===== src/rtl/byte_word_packer_if.sv =====
// Byte-in / word-out handshake bundle for byte_word_packer.
// PACKER_PARITY_EN adds in_parity / out_perr.
interface byte_word_packer_if #(
    parameter int BYTE_W = 8,
    parameter int DEST_W = 2
);
    logic                  in_valid;
    logic [BYTE_W-1:0]     in_data;
    logic                  in_sop;
    logic                  in_ready;
    logic                  out_valid;
    logic [4*BYTE_W-1:0]   out_data;
    logic [DEST_W-1:0]     out_dest;
    logic                  out_ready;
    logic                  misalign;
    logic                  overflow;
`ifdef PACKER_PARITY_EN
    logic                  in_parity;
    logic                  out_perr;
`endif

    modport slave (
        input  in_valid, in_data, in_sop, out_ready,
        output in_ready, out_valid, out_data, out_dest, misalign, overflow
`ifdef PACKER_PARITY_EN
        , input in_parity
        , output out_perr
`endif
    );

    modport master (
        output in_valid, in_data, in_sop, out_ready,
        input  in_ready, out_valid, out_data, out_dest, misalign, overflow
`ifdef PACKER_PARITY_EN
        , output in_parity
        , input out_perr
`endif
    );
endinterface


===== src/rtl/byte_word_packer.sv =====
// Packs 4 accepted bytes (first byte in MSBs) into a dest-tagged word and queues it in a small FIFO.
// Optional per-word parity error tracking under `define PACKER_PARITY_EN.
module byte_word_packer #(
    parameter int BYTE_W = 8,
    parameter int DEST_W = 2,
    parameter int DEPTH  = 2
) (
    input logic              clock,
    input logic              reset,
    byte_word_packer_if.slave bus
);
    localparam int PW = $clog2(DEPTH);
    localparam int CW = PW + 1;
    localparam int WW = 4 * BYTE_W;
    localparam logic [CW-1:0] FULL = CW'(DEPTH);

    logic [1:0]        r_lane;
    logic [WW-1:0]     r_word;
    logic [DEST_W-1:0] r_dest;
    logic [PW-1:0]     r_wptr, r_rptr;
    logic [CW-1:0]     r_count;
    logic [WW-1:0]     r_mem      [DEPTH];
    logic [DEST_W-1:0] r_mem_dest [DEPTH];
    logic              r_misalign, r_overflow;

    logic              w_ready, w_accept, w_pop, w_push;
    logic [WW-1:0]     w_word_next;

    // Ready depends on registered state only, so no out_ready -> in_ready path.
    assign w_ready  = !(r_lane == 2'd3 && r_count == FULL);
    assign w_accept = bus.in_valid && w_ready;
    assign w_pop    = (r_count != '0) && bus.out_ready;
    assign w_push   = w_accept && !bus.in_sop && r_lane == 2'd3;

    always_comb begin
        w_word_next = r_word;
        for (int k = 0; k < 4; k++)
            if (r_lane == 2'(3 - k)) w_word_next[k*BYTE_W +: BYTE_W] = bus.in_data;
    end

    always_ff @(posedge clock) begin
        if (reset) begin
            r_lane     <= '0;
            r_word     <= '0;
            r_dest     <= '0;
            r_wptr     <= '0;
            r_rptr     <= '0;
            r_count    <= '0;
            r_misalign <= 1'b0;
            r_overflow <= 1'b0;
            for (int k = 0; k < DEPTH; k++) begin
                r_mem[k]      <= '0;
                r_mem_dest[k] <= '0;
            end
        end else begin
            if (bus.in_valid && !w_ready) r_overflow <= 1'b1;
            if (w_accept) begin
                if (bus.in_sop) begin
                    // SOP restarts the word; any pending partial is dropped.
                    r_dest <= bus.in_data[DEST_W-1:0];
                    r_word <= {bus.in_data, {(3*BYTE_W){1'b0}}};
                    r_lane <= 2'd1;
                    if (r_lane != 2'd0) r_misalign <= 1'b1;
                end else begin
                    r_word <= w_word_next;
                    r_lane <= r_lane + 2'd1;
                end
            end
            if (w_push) begin
                r_mem[r_wptr]      <= w_word_next;
                r_mem_dest[r_wptr] <= r_dest;
                r_wptr             <= r_wptr + PW'(1);
            end
            if (w_pop) r_rptr <= r_rptr + PW'(1);
            case ({w_push, w_pop})
                2'b10:   r_count <= r_count + CW'(1);
                2'b01:   r_count <= r_count - CW'(1);
                default: r_count <= r_count;
            endcase
        end
    end

    assign bus.in_ready  = w_ready;
    assign bus.out_valid = (r_count != '0);
    assign bus.out_data  = r_mem[r_rptr];
    assign bus.out_dest  = r_mem_dest[r_rptr];
    assign bus.misalign  = r_misalign;
    assign bus.overflow  = r_overflow;

`ifdef PACKER_PARITY_EN
    logic w_perr_byte;
    logic r_perr_acc;
    logic r_mem_perr [DEPTH];

    assign w_perr_byte = (^bus.in_data) ^ bus.in_parity;

    always_ff @(posedge clock) begin
        if (reset) begin
            r_perr_acc <= 1'b0;
            for (int k = 0; k < DEPTH; k++) r_mem_perr[k] <= 1'b0;
        end else begin
            if (w_accept) begin
                if (bus.in_sop)  r_perr_acc <= w_perr_byte;
                else if (w_push) r_perr_acc <= 1'b0;
                else             r_perr_acc <= r_perr_acc | w_perr_byte;
            end
            if (w_push) r_mem_perr[r_wptr] <= r_perr_acc | w_perr_byte;
        end
    end

    assign bus.out_perr = r_mem_perr[r_rptr];
`endif
endmodule


===== src/flat_wrapper.sv =====
// flat-port wrapper written by rule: the top's interface ports become plain ports
module byte_word_packer_flat 
#(
    parameter int BYTE_W = 8,
    parameter int DEST_W = 2,
    parameter int DEPTH  = 2
)
  (clock, reset, bus_in_valid, bus_in_data, bus_in_sop, bus_out_ready, bus_in_ready, bus_out_valid, bus_out_data, bus_out_dest, bus_misalign, bus_overflow);
  byte_word_packer_if #(.BYTE_W(BYTE_W), .DEST_W(DEST_W)) bus_i ();
  input logic clock;
  input logic reset;
  input wire logic [$bits(bus_i.in_valid)-1:0] bus_in_valid;
  input wire logic [$bits(bus_i.in_data)-1:0] bus_in_data;
  input wire logic [$bits(bus_i.in_sop)-1:0] bus_in_sop;
  input wire logic [$bits(bus_i.out_ready)-1:0] bus_out_ready;
  output wire logic [$bits(bus_i.in_ready)-1:0] bus_in_ready;
  output wire logic [$bits(bus_i.out_valid)-1:0] bus_out_valid;
  output wire logic [$bits(bus_i.out_data)-1:0] bus_out_data;
  output wire logic [$bits(bus_i.out_dest)-1:0] bus_out_dest;
  output wire logic [$bits(bus_i.misalign)-1:0] bus_misalign;
  output wire logic [$bits(bus_i.overflow)-1:0] bus_overflow;
  assign bus_i.in_valid = bus_in_valid;
  assign bus_i.in_data = bus_in_data;
  assign bus_i.in_sop = bus_in_sop;
  assign bus_i.out_ready = bus_out_ready;
  assign bus_in_ready = bus_i.in_ready;
  assign bus_out_valid = bus_i.out_valid;
  assign bus_out_data = bus_i.out_data;
  assign bus_out_dest = bus_i.out_dest;
  assign bus_misalign = bus_i.misalign;
  assign bus_overflow = bus_i.overflow;
  byte_word_packer #(.BYTE_W(BYTE_W), .DEST_W(DEST_W), .DEPTH(DEPTH)) u_core (.clock(clock), .reset(reset), .bus(bus_i));
endmodule

===== config.mk =====
export PLATFORM = asap7
export DESIGN_NAME = byte_word_packer_flat
export DESIGN_NICKNAME = d
export VERILOG_FILES = /design/src/rtl/byte_word_packer_if.sv /design/src/rtl/byte_word_packer.sv /design/src/flat_wrapper.sv
export SDC_FILE = /design/constraint.sdc
export NUM_CORES = 1
export LEC_CHECK = 0
export BUFFER_PORTS_ARGS = -buffer_cell BUFx2_ASAP7_75t_R
export CORE_AREA = 2.5 2.5 14.3 19.2
export CORNER = TC
export DETAILED_ROUTE_END_ITERATION = 12
export DIE_AREA = 0 0 16.8 21.7
export GPL_ROUTABILITY_DRIVEN = 0
export MAX_ROUTING_LAYER = M5
export PLACE_DENSITY = 0.72
export SKIP_CTS_REPAIR_TIMING = 1
export SLEW_MARGIN = 0
export SYNTH_ARGS = -nofsm -noshare
export SYNTH_HDL_FRONTEND = slang
export SYNTH_SLANG_ARGS = --single-unit
export TNS_END_PERCENT = 30

===== constraint.sdc =====
# times in ps, capacitances in fF
create_clock -name clock -period 235 [get_ports clock]
set_input_delay 0 -clock clock [delete_from_list [all_inputs] [get_ports clock]]
set_output_delay 0 -clock clock [all_outputs]
set_load 10 [all_outputs]

==> flow_summary.json, run 1 <==
{
  "routed_wl_um": 1720,
  "synthSimpleGateAreaFrac_pct": 18.7,
  "synth_fp_nets": 572,
  "dr.pass1.iters": 4,
  "fmax_ghz": 3.88,
  "peakVddDrop_mv": 2.84,
  "grt_busiest_layer": "M3",
  "path_clk_slew_ps": 29,
  "gr-usage-m2_pct": 10.2,
  "worst_r2r_path_depth": 6,
  "rows": 61,
  "crit_chain": "BUFx6f -> BUFx16f -> NAND2x2 -> OA21x2 -> BUFx6f",
  "initial_core_util_pct": 39.5,
  "fin_nets": 653,
  "slew_headroom_pct": 70.3,
  "rrSetupSlack_ps": -17,
  "cts_buffer_depth": 2,
  "synth_cells": 559,
  "yosysSeqAreaShare_pct": 39.4,
  "synthToLayoutAreaGrowth_pct": 21.0,
  "async_flop_share_pct": 0,
  "drc_errors": 0,
  "p_per_area_nw_per_um2": 9910,
  "grt_setup_unrepaired": "yes",
  "synth_comb_area_leader": "compound AO/OA/AOI/OAI gates",
  "clock-sinks": 103,
  "reg2reg_from": "u_core.r_count[0]",
  "drv_slew": 0,
  "yosysTopAreaCell": "DFFHQNx1",
  "max_stage_delay_ps": 72,
  "cts_tree": "done",
  "fin_skew_ps": 4.08,
  "ys_warn_count": 1,
  "critPathKind": "reg2out",
  "ios": 51,
  "outcome": "finished with violations",
  "fin_crit_ps": 258,
  "synth-xor-area-share_pct": 0,
  "grt_overflow_total": 0,
  "end_kind": "primary output",
  "synthesis.area_um2": 76.2,
  "violations": "setup timing",
  "drive_gt1_share_pct": 39.5,
  "portBuffers": 50,
  "hold_class": "in2reg",
  "worst_pin_slew_ps": 95.2,
  "dp_hpwl_um": 1150,
  "final_antenna_net_count": 0,
  "synth-main-ff-cell": "DFFHQNx1",
  "die_y_um": 21.7,
  "ys_ff_latch": 103,
  "fillers": 883,
  "yosysUniqueCellTypes": 28,
  "htreeDepth": 3,
  "dr_total_vias": 5427,
  "grtUsagem3_pct": 11.3,
  "synth-compound-area-share_pct": 30.9,
  "setup_viol": 83,
  "synth.area.top_cells": "DFFHQNx1 39%, AO31x2 6.1%, NAND2x1 6.1%",
  "core_area_um2": 193,
  "leakage_nw": 99.4,
  "synthTopCellsByCount": "103 x DFFHQNx1, 69 x INVx1, 53 x NAND2x1",
  "grt_pass1_wl_um": 2440,
  "grt_max_degree": 51,
  "clock_latency_ps": 67,
  "m4_usage_pct": 1.25,
  "critPathRequiredTime_ps": 235,
  "syn_area_per_cell_um2": 0.136,
  "crit_path_frequent_cell": "BUFx6f",
  "dieWidth_um": 16.8,
  "worstSetupStartpointType": "register",
  "arrival_ps": 258,
  "worst-path-buf-inv": 3,
  "avgViaCountPerCell": 7.08,
  "cp_slowest_cell": "DFFHQNx2",
  "hold_violations": 0,
  "post-synth-top-area-fraction_pct": 39.4,
  "setup_slack_ps": -22.5,
  "drt-initial-drc-count": 114,
  "cts_buffers": 9,
  "synth_fa_ha_area_share_pct": 0,
  "antenna_cells": 0,
  "critPathCapture": "bus_out_data[22]",
  "cts_root_buf": "BUFx4",
  "path_depth": 5,
  "path_max_fanout": 5,
  "hp-start": "bus_out_ready",
  "r2r_end": "u_core.r_mem[1][29]",
  "synth.most_common_cell": "DFFHQNx1",
  "fin_util_pct": 47.7,
  "grt_usage_pct": 6.61,
  "critical_path.top_delay_family": "buffers and inverters",
  "die-area_um2": 365,
  "grt_pass1_vias": 4721,
  "timing.hold.ws_ps": 0.593,
  "maxCapViolations": 0,
  "avgRoutedWirePerCell_um": 2.24,
  "fin_crit_sh_pct": 110
}
## layer usage
layer	up-vias	wire length, um	part of all wire, %
M2	2940	576	34
M5	0	76	4.4
M7	-	0	0
M4	66	139	8.1
M6	0	0	0
M3	275	926	54
M1	2146	-	-
## how the worst min path moves through the flow
stage	to	slack, ps	cells past startpoint
after detailed placement	u_core.r_word[19]	42	3
final	u_core.r_count[1]	0.6	5
after global placement	u_core.r_word[19]	42	3
after CTS	u_core.r_word[19]	-35	3
after floorplan	u_core.r_word[8]	9	2
after global routing	u_core.r_word[12]	-0.2	5
## tightest hold or removal path: cells and delay by family
family	cells	cell delay, ps
buffers and inverters	3	44
AO/OA/AOI/OAI	1	18
AND/OR/NAND/NOR	1	21
## report_power, final
group          internal, W  total [W]  leakage [nW]  switching, W
Sequential        0.000523   0.000530          22.7    0.00000640
Clock             0.000111   0.000287          2.00      0.000176
Combinational    0.0000361  0.0000963          74.7     0.0000601
## final cells by class
cell class	count	area, um2	share of cell area (%)
multi-input cells	324	38.4	41.6
flip-flops and latches	103	30.0	32.6
repair buffers	132	15.2	16.5
well taps	122	3.56	3.86
inverters	70	3.09	3.35
clock buffers	13	1.39	1.50
clock inverters	3	0.496	0.538
## kinds of logic (layout without fill, tap and decap cells)
family | count (synthesis) | count (layout)
AND/OR/NAND/NOR | 145 | 145
flip-flops | 103 | 103
buffers and inverters | 132 | 218
AO/OA/AOI/OAI | 179 | 179
## state kept, by name, indices dropped and copies added (netlist names), named ones only
name / cells
u_core.r_mem: 64
u_core.r_word: 24
u_core.r_count: 2
u_core.bus.overflow: 1
u_core.r_dest: 2
u_core.r_mem_dest: 4
u_core.r_wptr: 1
u_core.bus.misalign: 1
u_core.r_rptr: 1
u_core.r_lane: 2
## per-stage QoR
| stage | instances | power [W] | instance area [um2] | setup slack [ps] | TNS, ps |
|---|---|---|---|---|---|
| after floorplan | 559 | 0.000621 | 76.4 | -12.8 | -241 |
| after global placement | 699 | 0.000636 | 81.6 | 2.21 | 0 |
| after detailed placement | 699 | 0.000637 | 81.6 | -1.85 | -9.31 |
| after CTS | 715 | 0.000903 | 83.5 | -43.6 | -1181 |
| after global routing | 767 | 0.000932 | 92.1 | -29.6 | -1710 |
| final | 767 | 0.000913 | 92.1 | -22.5 | -1088 |
## cells in the final DEF (no fill, tap or decap), types with 2 or more instances in the layout
master	n
DFFHQNx1	102
INVx1	68
BUFx6f	49
NAND2x1	45
BUFx2	42
OA21x2	38
BUFx3	34
AO21x1	33
OA211x2	30
AND5x1	24
AOI211x1	21
NOR2x1	20
AO31x2	20
AOI21x1	20
OR5x1	18
OAI22x1	14
AND4x1	12
BUFx4	9
NAND2x2	8
BUFx12f	5
OR3x1	4
OR4x1	4
AND3x1	4
BUFx10	3
INVx2	2
AND2x2	2
BUFx4f	2
Note: power is estimated with default switching activity, not from simulation.
==> inputs of run 2 (changes only) <==
Settings changed: CORE_AREA 2.5 2.5 14.3 19.2 to 3 3 14.8 19.7, DIE_AREA 0 0 16.8 21.7 to 0 0 17.8 22.7, SKIP_CTS_REPAIR_TIMING 1 to unset.
==> run 2 against run 1 <==
  * Total power rose by 4.9%
  * Final area fell by 2.1%
  * Largest cell class unchanged
  * Die area rose by 11%
  * The run still ends with setup timing unresolved
  * Register-to-register slack improved by 13 ps
  * Via count fell by 3.2%
  * Sequential power barely moved
  * Routed wire length fell by 5.9%
  * Sequential share of layout area rose by 0.70 points
  * Sequential cell count did not move
  * Critical endpoint is now bus_out_dest[0]
  * Clock skew rose by 0.81 ps
==> flow_summary.json, run 2 (synthesized netlist as in run 1, its figures left out) <==
{
  "cts_buffers": 9,
  "leakage_nw": 92.1,
  "m2_length_um": 596,
  "portBuffers": 50,
  "violations": "setup timing",
  "fin_skew_ps": 4.89,
  "rows": 60,
  "drt-initial-drc-count": 96,
  "grt_pass1_wl_um": 2520,
  "layout_commonest_cell": "DFFHQNx1",
  "fillers": 909,
  "fin_util_pct": 47.3,
  "avgRoutedWirePerCell_um": 2.16,
  "dp_slack_ps": -1.92,
  "max_stage_delay_ps": 78,
  "layoutNonFillerInstCount": 749,
  "grt_setup_unrepaired": "yes",
  "htreeDepth": 3,
  "dieWidth_um": 17.8,
  "synthToLayoutAreaGrowth_pct": 18.4,
  "maxCapViolations": 0,
  "grt_pass1_vias": 4989,
  "antenna_cells": 0,
  "p_int_w": 0.000692,
  "crit_chain": "BUFx16f -> NAND2x1 -> OA21x2 -> BUFx6f",
  "outcome": "finished with violations",
  "die_y_um": 22.7,
  "seqPwrFrac_pct": 55.3,
  "peakVddDrop_mv": 2.99,
  "fmax_ghz": 3.73,
  "critical_path.top_delay_family": "flip-flops",
  "wl_m4_um": 115,
  "core_area_um2": 191,
  "worstSetupStartpointType": "register",
  "wl_m3_um": 845,
  "top_regs": "u_core.r_mem: 64 flops, u_core.r_word: 24 flops, u_core.r_mem_dest: 4 flops",
  "slew_headroom_pct": 65.0,
  "drc_errors": 0,
  "largest_register_ffs": 64,
  "ios": 51,
  "dr_total_vias": 5253,
  "fin_crit_sh_pct": 114,
  "initial_core_util_pct": 39.9,
  "dp_cells": 698,
  "clock_latency_ps": 68,
  "cp_slowest_cell": "DFFHQNx2",
  "top_register": "u_core.r_mem",
  "grt_overflow_total": 0,
  "dp_hpwl_um": 1170,
  "clock-sinks": 103,
  "fin_crit_ps": 268,
  "path_clk_slew_ps": 33,
  "grt_usage_pct": 6.24,
  "cts_tree": "done",
  "routed_wl_um": 1620,
  "critPathKind": "reg2out",
  "setup_slack_ps": -33.2,
  "final_cell_mix": "102 x DFFHQNx1, 68 x INVx1, 49 x NAND2x1, 48 x BUFx2, 40 x BUFx6f",
  "cts_root_buf": "BUFx4",
  "p_per_area_nw_per_um2": 10600,
  "combPwrFrac_pct": 10.1,
  "grt_max_degree": 51,
  "timing.hold.ws_ps": 3.94,
  "fin_nets": 637,
  "final_antenna_net_count": 0,
  "p_clk_share_pct": 34.7,
  "path_max_fanout": 36,
  "critPathRequiredTime_ps": 235,
  "switching_share_pct": 27.8,
  "drv_slew": 0,
  "worst-path-buf-inv": 2,
  "p_switching_w": 0.000266,
  "cts_buffer_depth": 2,
  "avgViaCountPerCell": 7.01,
  "die-area_um2": 404,
  "arrival_ps": 268,
  "end_kind": "primary output",
  "hold_class": "in2reg",
  "worst_pin_slew_ps": 112,
  "dr.pass1.iters": 4,
  "drive_gt1_share_pct": 37.8,
  "hold_violations": 0,
  "setup_viol": 63
}
-- run 2: path summary, 6_finish.rpt --
path / from / to / slack (ps) / depth (start not counted)
setup / recovery: register / bus_out_dest[0] / -33 / 4
setup reg to reg: u_core.r_count[1] / u_core.r_mem[0][25] / -4 / 4
hold / removal: bus_in_data[4] / u_core.r_word[12] / 4 / 5
hold reg to reg: u_core.r_mem[1][26] / u_core.r_mem[1][26] / 50 / 1
-- run 2: worst reg2reg max path: stages (launching register included) --
cell	delay, ps
DFFHQNx1	68
INVx1	19
AO211x2	34
OR5x2	78
OAI22x1	25
-- run 2: power groups by stage --
stage / Clock [W] / Sequential (W) / Combinational (W)
2_1_floorplan: 0 / 0.000552 / 0.0000689
3_3_place_gp: 0 / 0.000552 / 0.0000836
3_5_place_dp: 0 / 0.000553 / 0.0000845
4_1_cts: 0.000335 / 0.000529 / 0.0000947
5_1_grt: 0.000350 / 0.000529 / 0.000100
6_report: 0.000332 / 0.000529 / 0.0000964
-- run 2: per-stage QoR --
step,instance area [um2],total power [W],setup TNS (ps)
floorplan,76.4,0.000621,-241
global placement,81.7,0.000636,0
detailed placement,81.7,0.000637,-12.7
CTS,88.6,0.000959,-632
global route,90.2,0.000980,-1573
finish,90.2,0.000958,-892
-- run 2: layer usage --
| layer | global-route usage [%] | vias up | share of wire [%] |
|---|---|---|---|
| M2 | 9.60 | 2824 | 37 |
| M7 | - | - | 0 |
| M1 | - | 2114 | - |
| M5 | 1.69 | 0 | 3.6 |
| M4 | 1.06 | 52 | 7.1 |
| M3 | 10.7 | 263 | 52 |
| M6 | - | 0 | 0 |
-- run 2: cell type report --
class                      instances  area (um2)  share of cell area, %
clock buffer                      10        1.36                   1.50
clock inverter                     6        1.09                   1.21
inverter                          70        3.09                   3.43
multi-input combinational        324        38.3                   42.5
sequential                       103        30.0                   33.3
tap                              120        3.50                   3.88
timing repair buffer             116        12.8                   14.2
-- run 2: repair_timing --
action,CTS,global route
endpoints found under the hold margin,54,1
hold buffers,33,1
endpoints found under the setup margin,69,111
pin swaps,14,18
setup buffers,1,0
resized for setup,81,37
==> inputs of run 3 (changes only) <==
Settings changed: BUFFER_PORTS_ARGS -buffer_cell BUFx2_ASAP7_75t_R to -buffer_cell BUFx3_ASAP7_75t_R, CORE_AREA 3 3 14.8 19.7 to 3 3 14.1 18.7, DIE_AREA 0 0 17.8 22.7 to 0 0 17.1 21.7, PLACE_DENSITY 0.72 to 0.78.
==> run 3 against run 2 <==
  * Critical endpoint is now bus_out_data[16]
  * Sequential cell count unchanged
  * Via count up 1.2%
  * Routed wire length up 0.87%
  * Maximum frequency up 4.5%
  * Largest power group unchanged
  * Total power up 2.0%
  * The run still ends with setup timing unresolved
  * Die area down 8.2%
  * Sequential share of layout area down 0.69 points
==> flow_summary.json, run 3 (synthesized netlist as in run 1, its figures left out) <==
{
  "dp_hpwl_um": 1170,
  "hp-start": "bus_out_ready",
  "cts_buffers": 9,
  "p_clk_share_pct": 35.7,
  "rrSetupSlack_ps": -5,
  "die_y_um": 21.7,
  "dieWidth_um": 17.1,
  "worst_pin_slew_ps": 125,
  "hold_violations": 0,
  "min_path_cells": 6,
  "fmax_ghz": 3.90,
  "path_depth": 5,
  "top_register": "u_core.r_mem",
  "ios": 51,
  "dr.pass1.iters": 4,
  "cts_tree": "done",
  "dr_total_vias": 5314,
  "rows": 57,
  "grt_overflow_total": 0,
  "power_w": 0.000977,
  "fin_skew_ps": 5.08,
  "grt_usage_pct": 6.75,
  "clock_latency_ps": 68,
  "p_switching_w": 0.000267,
  "initial_core_util_pct": 44.7,
  "critical_path.top_delay_family": "buffers and inverters",
  "cts_root_buf": "BUFx4",
  "p_int_w": 0.000710,
  "setup_viol": 51,
  "r2r_end": "u_core.r_word[21]",
  "fin_crit_ps": 257,
  "dp_slack_ps": 3.64,
  "grt_pass1_wl_um": 2610,
  "arrival_ps": 257,
  "die-area_um2": 371,
  "grt_pass1_vias": 5110,
  "drive_gt1_share_pct": 39.1,
  "grt_setup_unrepaired": "yes",
  "path_max_fanout": 6,
  "fillers": 786,
  "final_cell_mix": "102 x DFFHQNx1, 68 x INVx1, 51 x BUFx6f, 44 x NAND2x1, 38 x OA21x2",
  "multi_input_area_um2": 38.5,
  "leakage_nw": 98.4,
  "fin_nets": 645,
  "synthToLayoutAreaGrowth_pct": 20.9,
  "antenna_cells": 0,
  "crit_chain": "BUFx6f -> BUFx16f -> NAND2x2 -> OA21x2 -> BUFx6f",
  "slew_headroom_pct": 60.8,
  "core_area_um2": 170,
  "worst_r2r_path_depth": 7,
  "portBuffers": 50,
  "critPathRequiredTime_ps": 235,
  "maxCapViolations": 0,
  "min_delay_worst_endpoint": "u_core.r_count[0]",
  "violations": "setup timing",
  "drv_slew": 0,
  "seqPwrFrac_pct": 54.2,
  "avgRoutedWirePerCell_um": 2.17,
  "largest_register_ffs": 64,
  "critPathKind": "reg2out",
  "outcome": "finished with violations",
  "drt-initial-drc-count": 88,
  "seqCellArea_um2": 30.0,
  "cts_buffer_depth": 2,
  "drc_errors": 0,
  "worstSetupStartpointType": "register",
  "switching_share_pct": 27.3,
  "hold_class": "in2reg",
  "cp_slowest_cell": "DFFHQNx2",
  "final_antenna_net_count": 0,
  "reg2reg_from": "u_core.r_lane[1]",
  "dp_cells": 694,
  "clock-sinks": 103,
  "worst-path-buf-inv": 3,
  "end_kind": "primary output",
  "fin_crit_sh_pct": 109,
  "max_stage_delay_ps": 68,
  "path_clk_slew_ps": 33,
  "top_regs": "u_core.r_mem: 64 flops, u_core.r_word: 24 flops, u_core.r_mem_dest: 4 flops",
  "p_per_area_nw_per_um2": 10600,
  "combPwrFrac_pct": 10.2,
  "htreeDepth": 3,
  "grt_max_degree": 51,
  "avgViaCountPerCell": 7.08,
  "crit_path_frequent_cell": "BUFx6f",
  "peakVddDrop_mv": 5.86,
  "layout_commonest_cell": "DFFHQNx1",
  "routed_wl_um": 1630,
  "layoutNonFillerInstCount": 751,
  "setup_slack_ps": -21.5
}
## run 3: changes by cell type in the layout (fill, tap and decap cells not counted), moves of 2 or more
cell | before | now
NAND2x2 | 4 | 9
AND4x2 | 2 | 0
BUFx4f | 10 | 0
AND4x1 | 11 | 13
BUFx2 | 48 | 33
BUFx6f | 40 | 51
BUFx3 | 14 | 33
NAND2x1 | 49 | 44
BUFx12f | 2 | 5
## run 3: area by class of cell
| type | count | share of cell area, % |
|---|---|---|
| Multi-Input combinational cell | 324 | 41.8 |
| Clock buffer | 11 | 1.69 |
| Tap cell | 114 | 3.61 |
| Sequential cell | 103 | 32.6 |
| Clock inverter | 5 | 1.12 |
| Inverter | 70 | 3.36 |
| Timing Repair Buffer | 124 | 15.8 |
## run 3: power groups by stage
| stage | sequential, W | combinational (W) | clock (W) |
|---|---|---|---|
| after detailed placement | 0.000553 | 0.0000862 | 0 |
| after global placement | 0.000553 | 0.0000848 | 0 |
| after floorplan | 0.000552 | 0.0000689 | 0 |
| after global routing | 0.000530 | 0.000103 | 0.000364 |
| after CTS | 0.000529 | 0.0000981 | 0.000349 |
| final | 0.000529 | 0.0000994 | 0.000349 |
## run 3: tightest hold or removal path: stages
cell	delay, ps
BUFx2	15
BUFx3	18
NOR2x1	9
AO21x1	19
NAND3x1	11
AND3x1	17
## run 3: how the worst max path moves through the flow
| stage | endpoint | from |
|---|---|---|
| global route | bus_out_data[16] | register |
| global placement | u_core.r_mem[0][1] | u_core.r_count[0] |
| CTS | bus_out_data[26] | register |
| finish | bus_out_data[16] | register |
| floorplan | u_core.r_word[16] | u_core.r_lane[0] |
| detailed placement | u_core.r_mem[0][0] | u_core.r_count[0] |
## run 3: timing repair
action | 4_1_cts | 5_1_grt
hold buffers | 32 | 1
endpoints found under the setup margin | 42 | 86
endpoints found under the hold margin | 70 | 1
cloned | 2 | 1
pin swaps | 3 | 14
setup buffers | 5 | 0
gates resized for setup | 87 | 15
## run 3: stage by stage
step | instance area [um2] | hold WS, ps | utilization (%) | TNS, ps
3_3_place_gp | 82.3 | 35.5 | 48.3 | 0
2_1_floorplan | 76.4 | 9.46 | - | -241
6_report | 92.1 | 1.55 | 54.1 | -629
5_1_grt | 92.1 | 2.33 | 54.1 | -1110
4_1_cts | 91.1 | 0.852 | 53.5 | -606
3_5_place_dp | 82.3 | 36.5 | 48.3 | 0
## run 3: routing by layer
metal	GRT usage (%)	up-vias	wire, um
M1	-	2130	-
M2	10.7	2873	586
M3	11.4	264	875
M4	1.21	47	126
M5	1.48	0	42
M6	-	0	0
M7	-	-	0
